The PDK used here is ASAP7 with modified .lib files: the timing, capacitance and power values were changed, while the .lef, .gds and wire RC files are unchanged. All results below are for the modified .lib, and differ from what the original PDK gives.

File: src/rtl/integrator_sched_pkg.sv
// Shared types and result helpers for the time-multiplexed integrator.
// INTEGRATOR_SAT_EN selects clamp-on-overflow; otherwise results wrap.
package integrator_sched_types;

    localparam int SAMPLE_W = 10;
    localparam int CH_W     = 4;

    typedef logic signed [SAMPLE_W-1:0] sample_t;

    typedef struct packed {
        logic [CH_W-1:0] ch;
        sample_t         data;
        logic            ovf;
    } result_t;

    function automatic logic [CH_W+SAMPLE_W:0] result_to_lv(input result_t r);
        return {r.ch, r.data, r.ovf};
    endfunction

    // sum is a sign-extended (dw+1)-bit value; caller keeps the low dw bits.
    function automatic logic signed [31:0] sat_wrap(input logic signed [31:0] sum,
                                                    input int dw);
`ifdef INTEGRATOR_SAT_EN
        logic signed [31:0] max_v;
        logic signed [31:0] min_v;
        max_v = (32'sd1 <<< (dw - 1)) - 32'sd1;
        min_v = -(32'sd1 <<< (dw - 1));
        if (sum > max_v) begin
            return max_v;
        end else if (sum < min_v) begin
            return min_v;
        end
        return sum;
`else
        return (sum <<< (32 - dw)) >>> (32 - dw);
`endif
    endfunction

endpackage

File: src/rtl/integrator_rr_arbiter.sv
// Round-robin arbiter: one-hot grant plus index, searching upward from ptr.
// Latency: combinational grant; ptr advances past the winner at the edge.
// Backpressure: en=0 forces an all-zero grant and freezes ptr.
module integrator_rr_arbiter #(
    parameter  int NCH = 4,
    localparam int CW  = $clog2(NCH)
) (
    input  logic           clk,
    input  logic           rst,
    input  logic [NCH-1:0] req_valid,
    input  logic           en,
    output logic [NCH-1:0] gnt,
    output logic           gnt_vld,
    output logic [CW-1:0]  gnt_idx
);

    logic [CW-1:0] ptr;
    logic [CW-1:0] ptr_nxt;

    always_comb begin
        int            idx_i;
        logic [CW-1:0] idx;
        gnt     = '0;
        gnt_vld = 1'b0;
        gnt_idx = '0;
        for (int k = 0; k < NCH; k++) begin
            idx_i = int'(ptr) + k;
            if (idx_i >= NCH) begin
                idx_i = idx_i - NCH;
            end
            idx = CW'(idx_i);
            if (en && !gnt_vld && req_valid[idx]) begin
                gnt_vld  = 1'b1;
                gnt_idx  = idx;
                gnt[idx] = 1'b1;
            end
        end
        ptr_nxt = ptr;
        if (gnt_vld) begin
            ptr_nxt = (int'(gnt_idx) == NCH - 1) ? '0 : gnt_idx + 1'b1;
        end
    end

    always_ff @(posedge clk or posedge rst) begin
        if (rst) begin
            ptr <= '0;
        end else begin
            ptr <= ptr_nxt;
        end
    end

endmodule

File: src/rtl/integrator_sched.sv
// Shares one signed integrator across NCH channels with round-robin grants.
// Latency: one cycle, sample accepted at edge N appears on out_* after edge N.
// Backpressure: out_valid && !out_ready freezes out_* and grants nothing.
// Build option: define INTEGRATOR_SAT_EN to saturate instead of wrap.
module integrator_sched
    import integrator_sched_types::*;
#(
    parameter  int NCH = 4,
    parameter  int DW  = 10,
    localparam int CW  = $clog2(NCH)
) (
    input  logic              clk,
    input  logic              rst,
    input  logic [NCH-1:0]    req_valid,
    input  logic [NCH*DW-1:0] req_data,
    output logic [NCH-1:0]    req_ready,
    input  logic [NCH-1:0]    clr,
    output logic              out_valid,
    input  logic              out_ready,
    output logic [CW-1:0]     out_ch,
    output logic [DW-1:0]     out_data,
    output logic              out_ovf
);

    logic [DW-1:0]      acc [NCH];
    logic               adv;
    logic [NCH-1:0]     gnt;
    logic               gnt_vld;
    logic [CW-1:0]      gnt_idx;
    logic [DW-1:0]      sample;
    logic [DW-1:0]      acc_sel;
    logic [DW:0]        sum;
    logic               ovf;
    logic signed [31:0] res_full;
    logic [DW-1:0]      result;
    logic               unused_res_hi;

    // Reset also masks grants so req_ready stays low while rst is held.
    assign adv = (!out_valid || out_ready) && !rst;

    integrator_rr_arbiter #(.NCH(NCH)) u_arb (
        .clk       (clk),
        .rst       (rst),
        .req_valid (req_valid),
        .en        (adv),
        .gnt       (gnt),
        .gnt_vld   (gnt_vld),
        .gnt_idx   (gnt_idx)
    );

    assign req_ready = gnt;

    // A clear on the granted channel zeroes the operand before the add.
    always_comb begin
        sample  = '0;
        acc_sel = '0;
        for (int i = 0; i < NCH; i++) begin
            if (gnt[i]) begin
                sample  = req_data[i*DW +: DW];
                acc_sel = clr[i] ? '0 : acc[i];
            end
        end
        sum      = {acc_sel[DW-1], acc_sel} + {sample[DW-1], sample};
        ovf      = sum[DW] ^ sum[DW-1];
        res_full = sat_wrap(32'($signed(sum)), DW);
        result   = res_full[DW-1:0];
    end

    assign unused_res_hi = ^res_full[31:DW];

    always_ff @(posedge clk or posedge rst) begin
        if (rst) begin
            for (int i = 0; i < NCH; i++) begin
                acc[i] <= '0;
            end
        end else begin
            for (int i = 0; i < NCH; i++) begin
                if (gnt[i]) begin
                    acc[i] <= result;
                end else if (clr[i]) begin
                    acc[i] <= '0;
                end
            end
        end
    end

    always_ff @(posedge clk or posedge rst) begin
        if (rst) begin
            out_valid <= 1'b0;
            out_ch    <= '0;
            out_data  <= '0;
            out_ovf   <= 1'b0;
        end else if (gnt_vld) begin
            out_valid <= 1'b1;
            out_ch    <= gnt_idx;
            out_data  <= result;
            out_ovf   <= ovf;
        end else if (adv) begin
            out_valid <= 1'b0;
        end
    end

endmodule

File: config.mk
export PLATFORM = asap7
export DESIGN_NAME = integrator_sched
export DESIGN_NICKNAME = d
export VERILOG_FILES = /design/src/rtl/integrator_sched_pkg.sv /design/src/rtl/integrator_rr_arbiter.sv /design/src/rtl/integrator_sched.sv
export SDC_FILE = /design/constraint.sdc
export NUM_CORES = 1
export LEC_CHECK = 0
export ABC_AREA = 1
export BC_NLDM_LIB_FILES = /design/modified/asap7sc7p5t_AO_RVT_FF_nldm_211120.lib /design/modified/asap7sc7p5t_INVBUF_RVT_FF_nldm_220122.lib /design/modified/asap7sc7p5t_OA_RVT_FF_nldm_211120.lib /design/modified/asap7sc7p5t_SIMPLE_RVT_FF_nldm_211120.lib /design/modified/asap7sc7p5t_SEQ_RVT_FF_nldm_220123.lib
export BUFFER_PORTS_ARGS = -buffer_cell BUFx4_ASAP7_75t_R
export CAP_MARGIN = 0
export CORE_UTILIZATION = 45
export CORNER = BC
export DETAILED_ROUTE_END_ITERATION = 12
export PLACE_DENSITY_LB_ADDON = 0.1
export SKIP_LAST_GASP = 1
export SLEW_MARGIN = 25
export SYNTH_ARGS = -nofsm -noshare
export SYNTH_HDL_FRONTEND = slang
export SYNTH_HIERARCHICAL = 1
export SYNTH_MINIMUM_KEEP_SIZE = 0
export SYNTH_SLANG_ARGS = --single-unit
File: constraint.sdc
# times in ps, capacitances in fF
create_clock -name clk -period 460 [get_ports clk]
set_input_delay 23 -clock clk [delete_from_list [all_inputs] [get_ports clk]]
set_output_delay 23 -clock clk [all_outputs]
set_load 10 [all_outputs]
File: asap7_excerpts/config.mk
# Some lines of asap7/config.mk
# The design's config.mk overrides what is set with ?=.
export DONT_USE_CELLS          = *x1p*_ASAP7* *xp*_ASAP7*
export DONT_USE_CELLS          += SDF* ICG*
export IO_PLACER_H             ?= M4
export IO_PLACER_V             ?= M5
export MIN_ROUTING_LAYER       ?= M2
export MIN_CLK_ROUTING_LAYER   ?= M4
export MAX_ROUTING_LAYER       ?= M7
File: asap7_excerpts/tech.lef
# Some lines of asap7/lef/asap7_tech_1x_201209.lef
LAYER M2
  TYPE ROUTING ;
  DIRECTION HORIZONTAL ;
  WIDTH 0.018 ;
  PITCH 0.045 0.036 ;
END M2
LAYER M3
  TYPE ROUTING ;
  DIRECTION VERTICAL ;
  PITCH 0.036 ;
  WIDTH 0.018 ;
END M3
LAYER M4
  TYPE ROUTING ;
  DIRECTION HORIZONTAL ;
  PITCH 0.048 ;
  WIDTH 0.024 ;
END M4
LAYER M5
  TYPE ROUTING ;
  DIRECTION VERTICAL ;
  PITCH 0.048 ;
  WIDTH 0.024 ;
END M5
LAYER M6
  TYPE ROUTING ;
  DIRECTION HORIZONTAL ;
  PITCH 0.064 ;
  WIDTH 0.032 ;
END M6
LAYER M7
  TYPE ROUTING ;
  DIRECTION VERTICAL ;
  PITCH 0.064 ;
  WIDTH 0.032 ;
  TYPE ROUTING ;
  DIRECTION VERTICAL ;
END M7
# Some lines of asap7/lef/asap7sc7p5t_28_R_1x_220121a.lef
SITE asap7sc7p5t
  CLASS CORE ;
  SIZE 0.054 BY 0.270 ;
END asap7sc7p5t
File: asap7_excerpts/setRC.tcl
# Some lines of asap7/setRC.tcl
# kohm/um and fF/um, for estimates until the routed wires are extracted.
set_layer_rc -layer M2 -resistance 4.62311E-02 -capacitance 1.84542E-01
set_layer_rc -layer M3 -resistance 3.63251E-02 -capacitance 1.53955E-01
set_layer_rc -layer M4 -resistance 2.03083E-02 -capacitance 1.89434E-01
set_layer_rc -layer M5 -resistance 1.93005E-02 -capacitance 1.71593E-01
set_layer_rc -layer M6 -resistance 1.18619E-02 -capacitance 1.76146E-01
set_layer_rc -layer M7 -resistance 1.25311E-02 -capacitance 1.47030E-01
set_wire_rc -signal -resistance 3.23151E-02 -capacitance 1.73323E-01
set_wire_rc -clock -resistance 5.13971E-02 -capacitance 1.44549E-01
File: asap7_excerpts/modified/cells.lib
/* modified .lib: these are not the original PDK's values */
/* Excerpt of the modified library that the flow read. It holds, for a selection of cell families,
   the type with the most total area after synthesis. It also covers part of the worst setup path
   after layout. Delay tables are given for some arcs of that path, cut to the rows and columns near
   its slews and loads. Of an arc's conditions, only those that set its delay on the path are kept.
   The other tables are samples, cut to their first index points. All files have the units and
   conditions of the first. Everything else is left out. */
/* /design/modified/asap7sc7p5t_AO_RVT_FF_nldm_211120.lib (modified) */
library (asap7sc7p5t_AO_RVT_FF_nldm_211120) {
  delay_model : table_lookup;
  capacitive_load_unit (1,ff);
  leakage_power_unit : "1pW";
  time_unit : "1ps";
  voltage_unit : "1V";
  nom_voltage : 0.77;
  lu_table_template (delay_template_7x7_x1) {
    variable_1 : input_net_transition;
    variable_2 : total_output_net_capacitance;
  }
  power_lut_template (power_template_7x7_x1) {
    variable_1 : input_transition_time;
    variable_2 : total_output_net_capacitance;
  }
  cell (AO21x1_ASAP7_75t_R) {
    area : 0.08748;
    leakage_power () {
      value : 60.6912;
    }
    pin (Y) {
      direction : output;
      function : "(A1 * A2) + (B)";
      max_capacitance : 46.08;
      internal_power () {
        related_pin : "B";
        when : "(!A1 * !A2)";
        rise_power (power_template_7x7_x1) {
          index_1 ("5, 10");
          index_2 ("0.72, 1.44, 2.88");
          values ( \
            "0.143247, 0.149986, 0.155831", \
            "0.136369, 0.141915, 0.147964" \
          );
        }
      }
    }
    pin (A1) {
      direction : input;
      capacitance : 0.638608;
    }
    pin (A2) {
      direction : input;
      capacitance : 0.653198;
    }
    pin (B) {
      direction : input;
      capacitance : 0.653497;
    }
  }
  cell (AOI21x1_ASAP7_75t_R) {
    area : 0.11664;
    pin (Y) {
      direction : output;
      function : "(!A1 * !B) + (!A2 * !B)";
      max_capacitance : 23.04;
      timing () {
        related_pin : "A2";
        timing_sense : negative_unate;
        timing_type : combinational;
        cell_fall (delay_template_7x7_x1) {
          index_1 ("10, 20, 40");
          index_2 ("1.44, 2.88, 5.76");
          values ( \
            "7.40592, 9.96394, 14.9887", \
            "8.7408, 11.5779, 16.7625", \
            "10.6846, 13.9833, 19.8554" \
          );
        }
      }
    }
    pin (A1) {
      direction : input;
      capacitance : 1.27698;
    }
    pin (A2) {
      direction : input;
      capacitance : 1.12246;
    }
    pin (B) {
      direction : input;
      capacitance : 1.27887;
    }
  }
}
/* /design/modified/asap7sc7p5t_INVBUF_RVT_FF_nldm_220122.lib (modified) */
library (asap7sc7p5t_INVBUF_RVT_FF_nldm_211120) {
  lu_table_template (delay_template_7x7_x1) {
    variable_1 : input_net_transition;
    variable_2 : total_output_net_capacitance;
  }
  cell (BUFx3_ASAP7_75t_R) {
    area : 0.08748;
    pin (Y) {
      direction : output;
      function : "A";
      max_capacitance : 92.16;
      timing () {
        related_pin : "A";
        timing_sense : positive_unate;
        timing_type : combinational;
        cell_fall (delay_template_7x7_x1) {
          index_1 ("5, 10, 20, 40");
          index_2 ("1.44, 2.88, 5.76, 11.52, 23.04, 46.08");
          values ( \
            "9.37498, 10.615, 12.7066, 16.4008, 23.3895, 37.1701", \
            "10.6177, 11.8586, 13.945, 17.6407, 24.6399, 38.4267", \
            "12.9926, 14.2306, 16.3209, 20.0265, 27.0201, 40.7923", \
            "16.5218, 17.859, 20.042, 23.8205, 30.8473, 44.6267" \
          );
        }
      }
    }
    pin (A) {
      direction : input;
      capacitance : 0.624162;
    }
  }
  cell (BUFx6f_ASAP7_75t_R) {
    area : 0.1458;
    leakage_power () {
      value : 297.46;
    }
    pin (Y) {
      direction : output;
      function : "A";
      max_capacitance : 184.32;
    }
    pin (A) {
      direction : input;
      capacitance : 1.19984;
    }
  }
  cell (INVx1_ASAP7_75t_R) {
    area : 0.04374;
    leakage_power () {
      value : 43.0534;
    }
    pin (Y) {
      direction : output;
      function : "!A";
      max_capacitance : 46.08;
    }
    pin (A) {
      direction : input;
      capacitance : 0.758925;
    }
  }
  cell (INVx2_ASAP7_75t_R) {
    area : 0.05832;
    pin (Y) {
      direction : output;
      function : "!A";
      max_capacitance : 92.16;
      timing () {
        related_pin : "A";
        timing_sense : negative_unate;
        timing_type : combinational;
        cell_rise (delay_template_7x7_x1) {
          index_1 ("20, 40");
          index_2 ("1.44, 2.88");
          values ( \
            "6.77234, 9.23558", \
            "9.00196, 12.2599" \
          );
        }
      }
    }
    pin (A) {
      direction : input;
      capacitance : 1.4657;
    }
  }
}
/* /design/modified/asap7sc7p5t_OA_RVT_FF_nldm_211120.lib (modified) */
library (asap7sc7p5t_OA_RVT_FF_nldm_211120) {
  lu_table_template (delay_template_7x7_x1) {
    variable_1 : input_net_transition;
    variable_2 : total_output_net_capacitance;
  }
  cell (OAI21x1_ASAP7_75t_R) {
    area : 0.11664;
    leakage_power () {
      value : 120.878;
    }
    pin (Y) {
      direction : output;
      function : "(!A1 * !A2) + (!B)";
      max_capacitance : 46.08;
      timing () {
        related_pin : "B";
        timing_sense : negative_unate;
        timing_type : combinational;
        when : "(!A1 * A2)";
        cell_fall (delay_template_7x7_x1) {
          index_1 ("5, 10, 20, 40");
          index_2 ("0.72, 1.44");
          values ( \
            "6.09428, 7.55053", \
            "7.3949, 8.89889", \
            "9.18644, 11.152", \
            "11.4999, 14.066" \
          );
        }
      }
    }
    pin (A1) {
      direction : input;
      capacitance : 0.991368;
    }
    pin (A2) {
      direction : input;
      capacitance : 0.863136;
    }
    pin (B) {
      direction : input;
      capacitance : 1.10311;
    }
  }
}
/* /design/modified/asap7sc7p5t_SIMPLE_RVT_FF_nldm_211120.lib (modified) */
library (asap7sc7p5t_SIMPLE_RVT_FF_nldm_250407) {
  lu_table_template (delay_template_7x7) {
    variable_1 : input_net_transition;
    variable_2 : total_output_net_capacitance;
  }
  power_lut_template (power_template_7x7) {
    variable_1 : input_transition_time;
    variable_2 : total_output_net_capacitance;
  }
  cell (AND2x2_ASAP7_75t_R) {
    area : 0.08748;
    cell_leakage_power : 74.9394;
    leakage_power () {
      value : 74.9394;
    }
    pin (Y) {
      direction : output;
      function : "(A * B)";
      max_capacitance : 92.16;
      timing () {
        related_pin : "A";
        timing_sense : positive_unate;
        timing_type : combinational;
        cell_rise (delay_template_7x7) {
          index_1 ("5, 10");
          index_2 ("1.44, 2.88");
          values ( \
            "12.3142, 14.4228", \
            "13.1362, 15.2427" \
          );
        }
      }
    }
    pin (A) {
      direction : input;
      capacitance : 0.429801;
    }
    pin (B) {
      direction : input;
      capacitance : 0.438528;
    }
  }
  cell (FAx1_ASAP7_75t_R) {
    area : 0.20412;
    cell_leakage_power : 120.707;
    leakage_power () {
      value : 120.707;
    }
    pin (CON) {
      direction : output;
      function : "(!A * !B) + (!A * !CI) + (!B * !CI)";
      max_capacitance : 46.08;
    }
    pin (SN) {
      direction : output;
      function : "(A * B * !CI) + (A * !B * CI) + (!A * B * CI) + (!A * !B * !CI)";
      max_capacitance : 46.08;
      timing () {
        related_pin : "A";
        timing_sense : non_unate;
        timing_type : combinational;
        cell_fall (delay_template_7x7) {
          index_1 ("10, 20");
          index_2 ("0.72, 1.44");
          values ( \
            "25.4095, 33.5872", \
            "27.4869, 35.7471" \
          );
        }
      }
    }
    pin (A) {
      direction : input;
      capacitance : 1.65506;
    }
    pin (B) {
      direction : input;
      capacitance : 1.816;
    }
    pin (CI) {
      direction : input;
      capacitance : 1.33754;
    }
  }
  cell (NAND2x1_ASAP7_75t_R) {
    area : 0.08748;
    cell_leakage_power : 56.9578;
    leakage_power () {
      value : 56.9578;
    }
    pin (Y) {
      direction : output;
      function : "(!A) + (!B)";
      max_capacitance : 46.08;
      timing () {
        related_pin : "B";
        timing_sense : negative_unate;
        timing_type : combinational;
        cell_fall (delay_template_7x7) {
          index_1 ("5, 10, 20");
          index_2 ("0.72, 1.44, 2.88");
          values ( \
            "7.21306, 9.38569, 13.5848", \
            "8.82473, 11.4265, 15.7143", \
            "10.6876, 14.1413, 19.6298" \
          );
        }
      }
    }
    pin (A) {
      direction : input;
      capacitance : 0.884764;
    }
    pin (B) {
      direction : input;
      capacitance : 0.886051;
    }
  }
  cell (NOR2x1_ASAP7_75t_R) {
    area : 0.08748;
    cell_leakage_power : 37.6158;
    leakage_power () {
      value : 37.6158;
    }
    pin (Y) {
      direction : output;
      function : "(!A * !B)";
      max_capacitance : 46.08;
      timing () {
        related_pin : "B";
        timing_sense : negative_unate;
        timing_type : combinational;
        cell_rise (delay_template_7x7) {
          index_1 ("5, 10, 20, 40");
          index_2 ("0.72, 1.44");
          values ( \
            "5.13681, 6.82443", \
            "6.32164, 8.10989", \
            "7.84213, 10.2362", \
            "9.87916, 12.991" \
          );
        }
      }
      internal_power () {
        related_pin : "B";
        rise_power (power_template_7x7) {
          index_1 ("5, 10, 20");
          index_2 ("0.72, 1.44, 2.88");
          values ( \
            "0.524499, 0.536621, 0.546369", \
            "0.511023, 0.521075, 0.534322", \
            "0.508641, 0.513742, 0.52219" \
          );
        }
      }
    }
    pin (A) {
      direction : input;
      capacitance : 1.03497;
    }
    pin (B) {
      direction : input;
      capacitance : 1.04898;
    }
  }
  cell (OR3x1_ASAP7_75t_R) {
    area : 0.08748;
    cell_leakage_power : 58.9734;
    leakage_power () {
      value : 58.9734;
    }
    pin (Y) {
      direction : output;
      function : "(A) + (B) + (C)";
      max_capacitance : 46.08;
      timing () {
        related_pin : "A";
        timing_sense : positive_unate;
        timing_type : combinational;
        cell_rise (delay_template_7x7) {
          index_1 ("5, 10");
          index_2 ("0.72, 1.44, 2.88");
          values ( \
            "8.78727, 10.6182, 14.0499", \
            "10.0251, 11.8584, 15.2967" \
          );
        }
      }
    }
    pin (A) {
      direction : input;
      capacitance : 0.614473;
    }
    pin (B) {
      direction : input;
      capacitance : 0.576396;
    }
    pin (C) {
      direction : input;
      capacitance : 0.607492;
    }
  }
  cell (TIEHIx1_ASAP7_75t_R) {
    area : 0.04374;
    cell_leakage_power : 0.665931;
    leakage_power () {
      value : 0.665931;
    }
    pin (H) {
      direction : output;
      function : "1";
    }
  }
  cell (XOR2x2_ASAP7_75t_R) {
    area : 0.16038;
    cell_leakage_power : 123.022;
    leakage_power () {
      value : 123.022;
    }
    pin (Y) {
      direction : output;
      function : "(A * !B) + (!A * B)";
      max_capacitance : 92.16;
      timing () {
        related_pin : "B";
        timing_sense : non_unate;
        timing_type : combinational;
        cell_rise (delay_template_7x7) {
          index_1 ("5, 10, 20");
          index_2 ("1.44, 2.88, 5.76");
          values ( \
            "17.5797, 19.5171, 22.8326", \
            "18.7902, 20.7332, 24.0403", \
            "20.9807, 22.922, 26.2309" \
          );
        }
      }
    }
    pin (A) {
      direction : input;
      capacitance : 0.836494;
    }
    pin (B) {
      direction : input;
      capacitance : 0.908662;
    }
  }
}
/* /design/modified/asap7sc7p5t_SEQ_RVT_FF_nldm_220123.lib (modified) */
library (asap7sc7p5t_SEQ_RVT_FF_nldm_220123) {
  lu_table_template (delay_template_7x7) {
    variable_1 : input_net_transition;
    variable_2 : total_output_net_capacitance;
  }
  power_lut_template (passive_power_template_7x1) {
    variable_1 : input_transition_time;
  }
  cell (DFFASRHQNx1_ASAP7_75t_R) {
    area : 0.37908;
    leakage_power () {
      value : 244.059;
    }
    pin (QN) {
      direction : output;
      function : "IQN";
      max_capacitance : 46.08;
      timing () {
        related_pin : "CLK";
        timing_sense : non_unate;
        timing_type : rising_edge;
        cell_fall (delay_template_7x7) {
          index_1 ("5, 10, 20, 40");
          index_2 ("5.76, 11.52");
          values ( \
            "58.0816, 74.0835", \
            "59.6626, 75.6639", \
            "62.5519, 78.5504", \
            "66.8217, 82.8299" \
          );
        }
      }
    }
    pin (CLK) {
      direction : input;
      capacitance : 0.417616;
      internal_power () {
        when : "(!D * !RESETN * !SETN * !QN)";
        rise_power (passive_power_template_7x1) {
          index_1 ("5, 10, 20");
          values ( \
            "0.30105, 0.296694, 0.292475" \
          );
        }
      }
    }
    pin (D) {
      direction : input;
      capacitance : 0.517446;
    }
    pin (RESETN) {
      direction : input;
      capacitance : 0.666414;
    }
    pin (SETN) {
      direction : input;
      capacitance : 0.966502;
    }
    ff (IQN,IQNN) {
      clear : "!SETN";
      clocked_on : "CLK";
      next_state : "!D";
      preset : "!RESETN";
    }
  }
}
Results with the modified .lib:
### Cells and area after synthesis, for the excerpt's cell types

Instances and area:

| cell | count | total area (um^2) |
|---|---|---|
| DFFASRHQNx1 | 56 | 21.228 |
| NOR2x1 | 78 | 6.823 |
| AO21x1 | 58 | 5.074 |
| OAI21x1 | 43 | 5.016 |
| AOI21x1 | 30 | 3.499 |
| AND2x2 | 36 | 3.149 |
| INVx1 | 69 | 3.018 |
| XOR2x2 | 11 | 1.764 |
| BUFx6f | 10 | 1.458 |
| NAND2x1 | 12 | 1.050 |
| BUFx3 | 5 | 0.437 |
| FAx1 | 2 | 0.408 |
| INVx2 | 5 | 0.292 |
| OR3x1 | 2 | 0.175 |
| TIEHIx1 | 2 | 0.087 |
| other types (22) | 87 | 9.958 |
| all cells | 506 | 63.438 |

### Worst setup path after layout, arc by arc

Extracted parasitics: loads include the wires, and delays are computed at the effective capacitance, not at the whole load.

| start of the path | value |
|---|---|
| path type | register to register |
| clock arrival at the launching flip-flop | 33.3 ps |

Arcs:

| cell | pins | edges | wire delay to the input (ps) | input transition (ps) | load (fF) | arc delay (ps) | arrival at the output (ps) |
|---|---|---|---|---|---|---|---|
| DFFASRHQNx1 | CLK -> QN | rise -> fall | 0.0 | 16.5 | 7.89 | 67.1 | 100.4 |
| INVx1 | A -> Y | fall -> rise | 0.6 | 54.3 | 5.35 | 26.8 | 127.9 |
| OAI21x1 | B -> Y | rise -> fall | 0.3 | 36.2 | 1.42 | 13.4 | 141.6 |
| AOI21x1 | A1 -> Y | fall -> rise | 0.2 | 16.0 | 5.40 | 18.8 | 160.5 |
| NOR2x2 | A -> Y | rise -> fall | 0.4 | 32.9 | 3.37 | 13.9 | 174.9 |
| XOR2x1 | A -> Y | fall -> fall | 0.1 | 15.5 | 1.13 | 14.3 | 189.2 |
| NOR2x1 | B -> Y | fall -> rise | 0.1 | 10.7 | 1.34 | 8.0 | 197.3 |
| AOI21x1 | B -> Y | rise -> fall | 0.1 | 11.9 | 5.87 | 14.3 | 211.6 |
| INVx2 | A -> Y | fall -> rise | 0.7 | 29.8 | 1.83 | 8.6 | 220.9 |
| NOR2x1 | B -> Y | rise -> fall | 0.1 | 10.4 | 4.43 | 13.8 | 234.9 |
| BUFx3 | A -> Y | fall -> fall | 0.3 | 24.2 | 28.55 | 26.8 | 262.0 |
| AOI21x1 | B -> Y | fall -> rise | 6.2 | 47.3 | 1.23 | 15.4 | 283.6 |
| OAI21x1 | B -> Y | rise -> fall | 0.1 | 18.2 | 1.21 | 10.1 | 293.9 |
| AOI21x1 | A2 -> Y | fall -> rise | 0.1 | 11.9 | 2.37 | 11.6 | 305.5 |
| XOR2x2 | B -> Y | rise -> rise | 0.4 | 17.1 | 2.62 | 21.8 | 327.8 |
| OAI21x1 | B -> Y | rise -> fall | 0.3 | 9.4 | 1.14 | 8.1 | 336.1 |
| OAI21x1 | A1 -> Y | fall -> rise | 0.1 | 12.5 | 2.11 | 12.8 | 349.0 |
| AOI21x1 | A2 -> Y | rise -> fall | 0.2 | 17.7 | 1.93 | 9.3 | 358.5 |
| OAI21x1 | A2 -> Y | fall -> rise | 0.2 | 12.7 | 1.89 | 11.8 | 370.5 |
| NAND2x1 | B -> Y | rise -> fall | 0.2 | 16.4 | 1.29 | 12.4 | 383.1 |
| AOI21x1 | A2 -> Y | fall -> rise | 0.1 | 15.8 | 1.72 | 10.9 | 394.2 |
| FAx1 | A -> SN | rise -> fall | 0.1 | 14.2 | 0.75 | 26.6 | 420.9 |
| BUFx3 | A -> Y | fall -> fall | 0.1 | 18.2 | 4.36 | 14.7 | 435.6 |
| XNOR2x2 | B -> Y | fall -> rise | 0.2 | 8.8 | 0.69 | 15.0 | 450.8 |
| AO21x1 | A1 -> Y | rise -> rise | 0.1 | 5.1 | 0.56 | 10.3 | 461.1 |

| at the end point | value |
|---|---|
| arrival time | 461.1 ps |
| data required time | 481.5 ps |
| setup slack | 20.4 ps |

Results with the modified .lib:
==> flow_summary_export.csv <==
group,metric,value,unit
die,die_w,13.9,um
synth,syn_inst,506,
clock_network,clock_latency,34,ps
die,rows,43,
worst_setup_path,startpoint_type,"register",
worst_setup_path,r2r_setup_slack,20,ps
sta,rsz0062_at_grt,"false",
sta,finalSetupViolCount,0,
synth,synth-simple-area-share,0.236,
grt,grt.overflow.total,0,
synth,synth_seq_area_share,0.335,
sta,slew_headroom,0.574,
clock_network,clk_path_buf_depth,2,
grt,grt_usage,0.0885,
final_layout,finalNonFillerCells,706,
place,dp_hpwl,1030,um
die,dieArea,192,um^2
worst_setup_path,cp-startpoint,"u_arb/ptr[1]$_DFFE_PP0P_",
worst_setup_path,crit_path_top_delay_cell,"DFFASRHQNx1",
sta,hold_viol,0,
worst_hold_path,min_path_type,"in2async",
worst_setup_path,path_cells,"INVx1 > OAI21x1 > AOI21x1 > NOR2x2 > XOR2x1 > NOR2x1 > AOI21x1 > INVx2 > NOR2x1 > BUFx3 > AOI21x1 > OAI21x1 > AOI21x1 > XOR2x2 > OAI21x1 > OAI21x1 > AOI21x1 > OAI21x1 > NAND2x1 > AOI21x1 > FAx1 > BUFx3 > XNOR2x2 > AO21x1",
clock_network,clock_sinks,56,
final_layout,drive_gt1_frac,0.279,
route,drtPass1Iterations,3,
sta,worstMarginPinSlew,136,ps
route,antenna_left,0,
sta,fin_crit,440,ps
synth,synth_area,63.4,um^2
worst_setup_path,crit_path_end,"out_ovf$_DFFE_PP0P_",
synth,synth_fa_ha_area_frac,0.00644,
sta,skew,2.18,ps
grt,first_global_vias,4365,
run,drv_cap,0,
synth,avgSynthCellArea,0.125,um^2
synth,synth_xor_area_frac,0.0487,
clock_network,clkTransAtPathRegs,16,ps
place,placed_cells,696,
place,gp_congestion,0.565,
worst_setup_path,worst_path_most_repeated_cell,"AOI21x1",
route,wl_m3,662,um
route,wl_per_cell,1.91,um
final_layout,area_delta_synth_final,17.1,%
status,status,"completed",
synth,synth_comb_area_leader,"compound AO/OA/AOI/OAI gates",
synth,yosysMostFrequentCell,"NOR2x1",
synth,synth_compound_area_frac,0.267,
route,drc,0,
grt,grt_max_degree,55,
final_layout,num_antenna_cells,0,
worst_setup_path,end_kind,"register",
synth,async_flop_share,1.00,
synth,synthTopCellsByArea,"DFFASRHQNx1, NOR2x1, AO21x1, OAI21x1, AOI21x1",
worst_setup_path,path_max_fanout,28,
worst_setup_path,worstPathArrival,461,ps
synth,synth_warnings,33,
route,wirelength,1350,um
sta,timing.fmax,2270,MHz
sta,setup_tns,0,ps
clock_network,cts_tree,"built",
worst_setup_path,critical_path_required,482,ps
die,start_util,0.462,
clock_network,cts-root-buf,"BUFx4",
die,io_pins,69,
route,drt-m2-wl,552,um
worst_setup_path,crit_type,"reg2reg",
clock_network,cts_resized,0,
route,drt_iter0_drc,59,
clock_network,cts_buffers,5,
synth,synth_top_area_frac,0.335,
route,route.m4.wl,103,um
grt,grt_pass1_wl,2190,um
place,io_buffers,68,
worst_setup_path,r2r_end,"out_ovf$_DFFE_PP0P_",
synth,synth_seq_cells,56,
worst_setup_path,reg2reg_from,"u_arb/ptr[1]$_DFFE_PP0P_",
sta,timing.final.max_slew_violations,0,
route,vias_per_cell,6.50,
worst_setup_path,cp_slowest_stage_delay,67,ps
die,die_h,13.9,um
worst_setup_path,ff2ff_path_depth,24,
final_layout,fin_nets,672,
clock_network,htreeDepth,2,
sta,finalCritPeriodShare,0.956,
synth,synthDistinctLibCells,37,
synth,synth.largest_area_cell,"DFFASRHQNx1",
die,coreArea,137,um^2
route,dr_total_vias,4592,
synth,synth_commonest_cells,"NOR2x1, INVx1, AO21x1",
synth,ys.flop_type,"DFFASRHQNx1",
-- worst min-delay path by stage --
stage,start,slack [ps],end,cells past startpoint
6_report,rst,4,u_arb/ptr[1]$_DFFE_PP0P_,4
2_1_floorplan,rst,8,u_arb/ptr[0]$_DFFE_PP0P_,1
3_3_place_gp,rst,24,u_arb/ptr[0]$_DFFE_PP0P_,2
5_1_grt,rst,3,u_arb/ptr[0]$_DFFE_PP0P_,4
3_5_place_dp,rst,23,u_arb/ptr[0]$_DFFE_PP0P_,2
4_1_cts,rst,3,u_arb/ptr[0]$_DFFE_PP0P_,4
-- state kept, by name (all words and copies together) (netlist names) --
| name | flops |
|---|---|
| acc | 40 |
| out_valid | 1 |
| out_ch | 2 |
| out_ovf | 1 |
| out_data | 10 |
| u_arb/ptr | 2 |
-- cells in the final DEF (no fill, tap or decap), types with 10 or more instances in the layout --
master / instances
TIEHIx1: 56
BUFx4: 73
AO21x1: 58
AND2x2: 36
OA21x2: 15
OAI21x1: 43
DFFASRHQNx1: 56
INVx1: 68
BUFx3: 10
XOR2x2: 11
NAND2x1: 12
AOI21x1: 30
AND3x1: 23
NOR2x1: 78
-- final cells by class --
type	instances	area, um^2
Clock buffer	7	1.18
Clock inverter	1	0.0875
Fill cell	780	63.0
Inverter	76	3.51
Multi-Input combinational cell	344	35.4
Sequential cell	56	21.2
Tap cell	86	2.51
Tie cell	56	2.45
Timing Repair Buffer	80	7.96
-- through the flow --
step                      instance area, um^2  hold slack, ps   util  setup WS [ps]
final                                    74.3            4.28  0.541           20.4
after global routing                     74.3            2.73  0.541           1.32
after CTS                                74.3            2.79  0.541           21.4
after detailed placement                 72.9            23.4  0.531           23.4
after global placement                   72.9            23.7  0.531           32.1
after floorplan                          65.8            8.39      -          0.104
-- logic make-up after synthesis --
| group | after synthesis |
|---|---|
| flops | 56 |
| xor+xnor | 19 |
| buf+inv | 104 |
| fa+ha+maj | 2 |
| simple gates | 164 |
| compound gates | 159 |
| other cells | 2 |
-- repair_timing --
| action | in CTS | in global routing |
|---|---|---|
| setup buffers | 0 | 0 |
| hold endpoints to repair | 2 | 0 |
| hold buffers | 2 | 0 |
-- routing by layer --
layer | share of wire | GRT usage | up-vias
M1 | - | - | 1780
M2 | 0.41 | 0.208 | 2554
M3 | 0.49 | 0.179 | 223
M4 | 0.076 | 0.0250 | 35
M5 | 0.023 | 0.0193 | 0
M6 | 0 | 0 | 0
M7 | 0 | 0 | -
-- worst max-delay path, delay by kind of cell (launching register included) --
family / cells / cell delay (ps)
AO/OA/AOI/OAI: 12 / 147
adder cells (fa/ha/maj): 1 / 27
AND/OR/NAND/NOR: 4 / 48
buffers and inverters: 4 / 77
flip-flops: 1 / 67
XOR/XNOR: 3 / 51
Power is not shown: default switching activity piles up to over one toggle a cycle in this logic, so the estimate is an artifact.
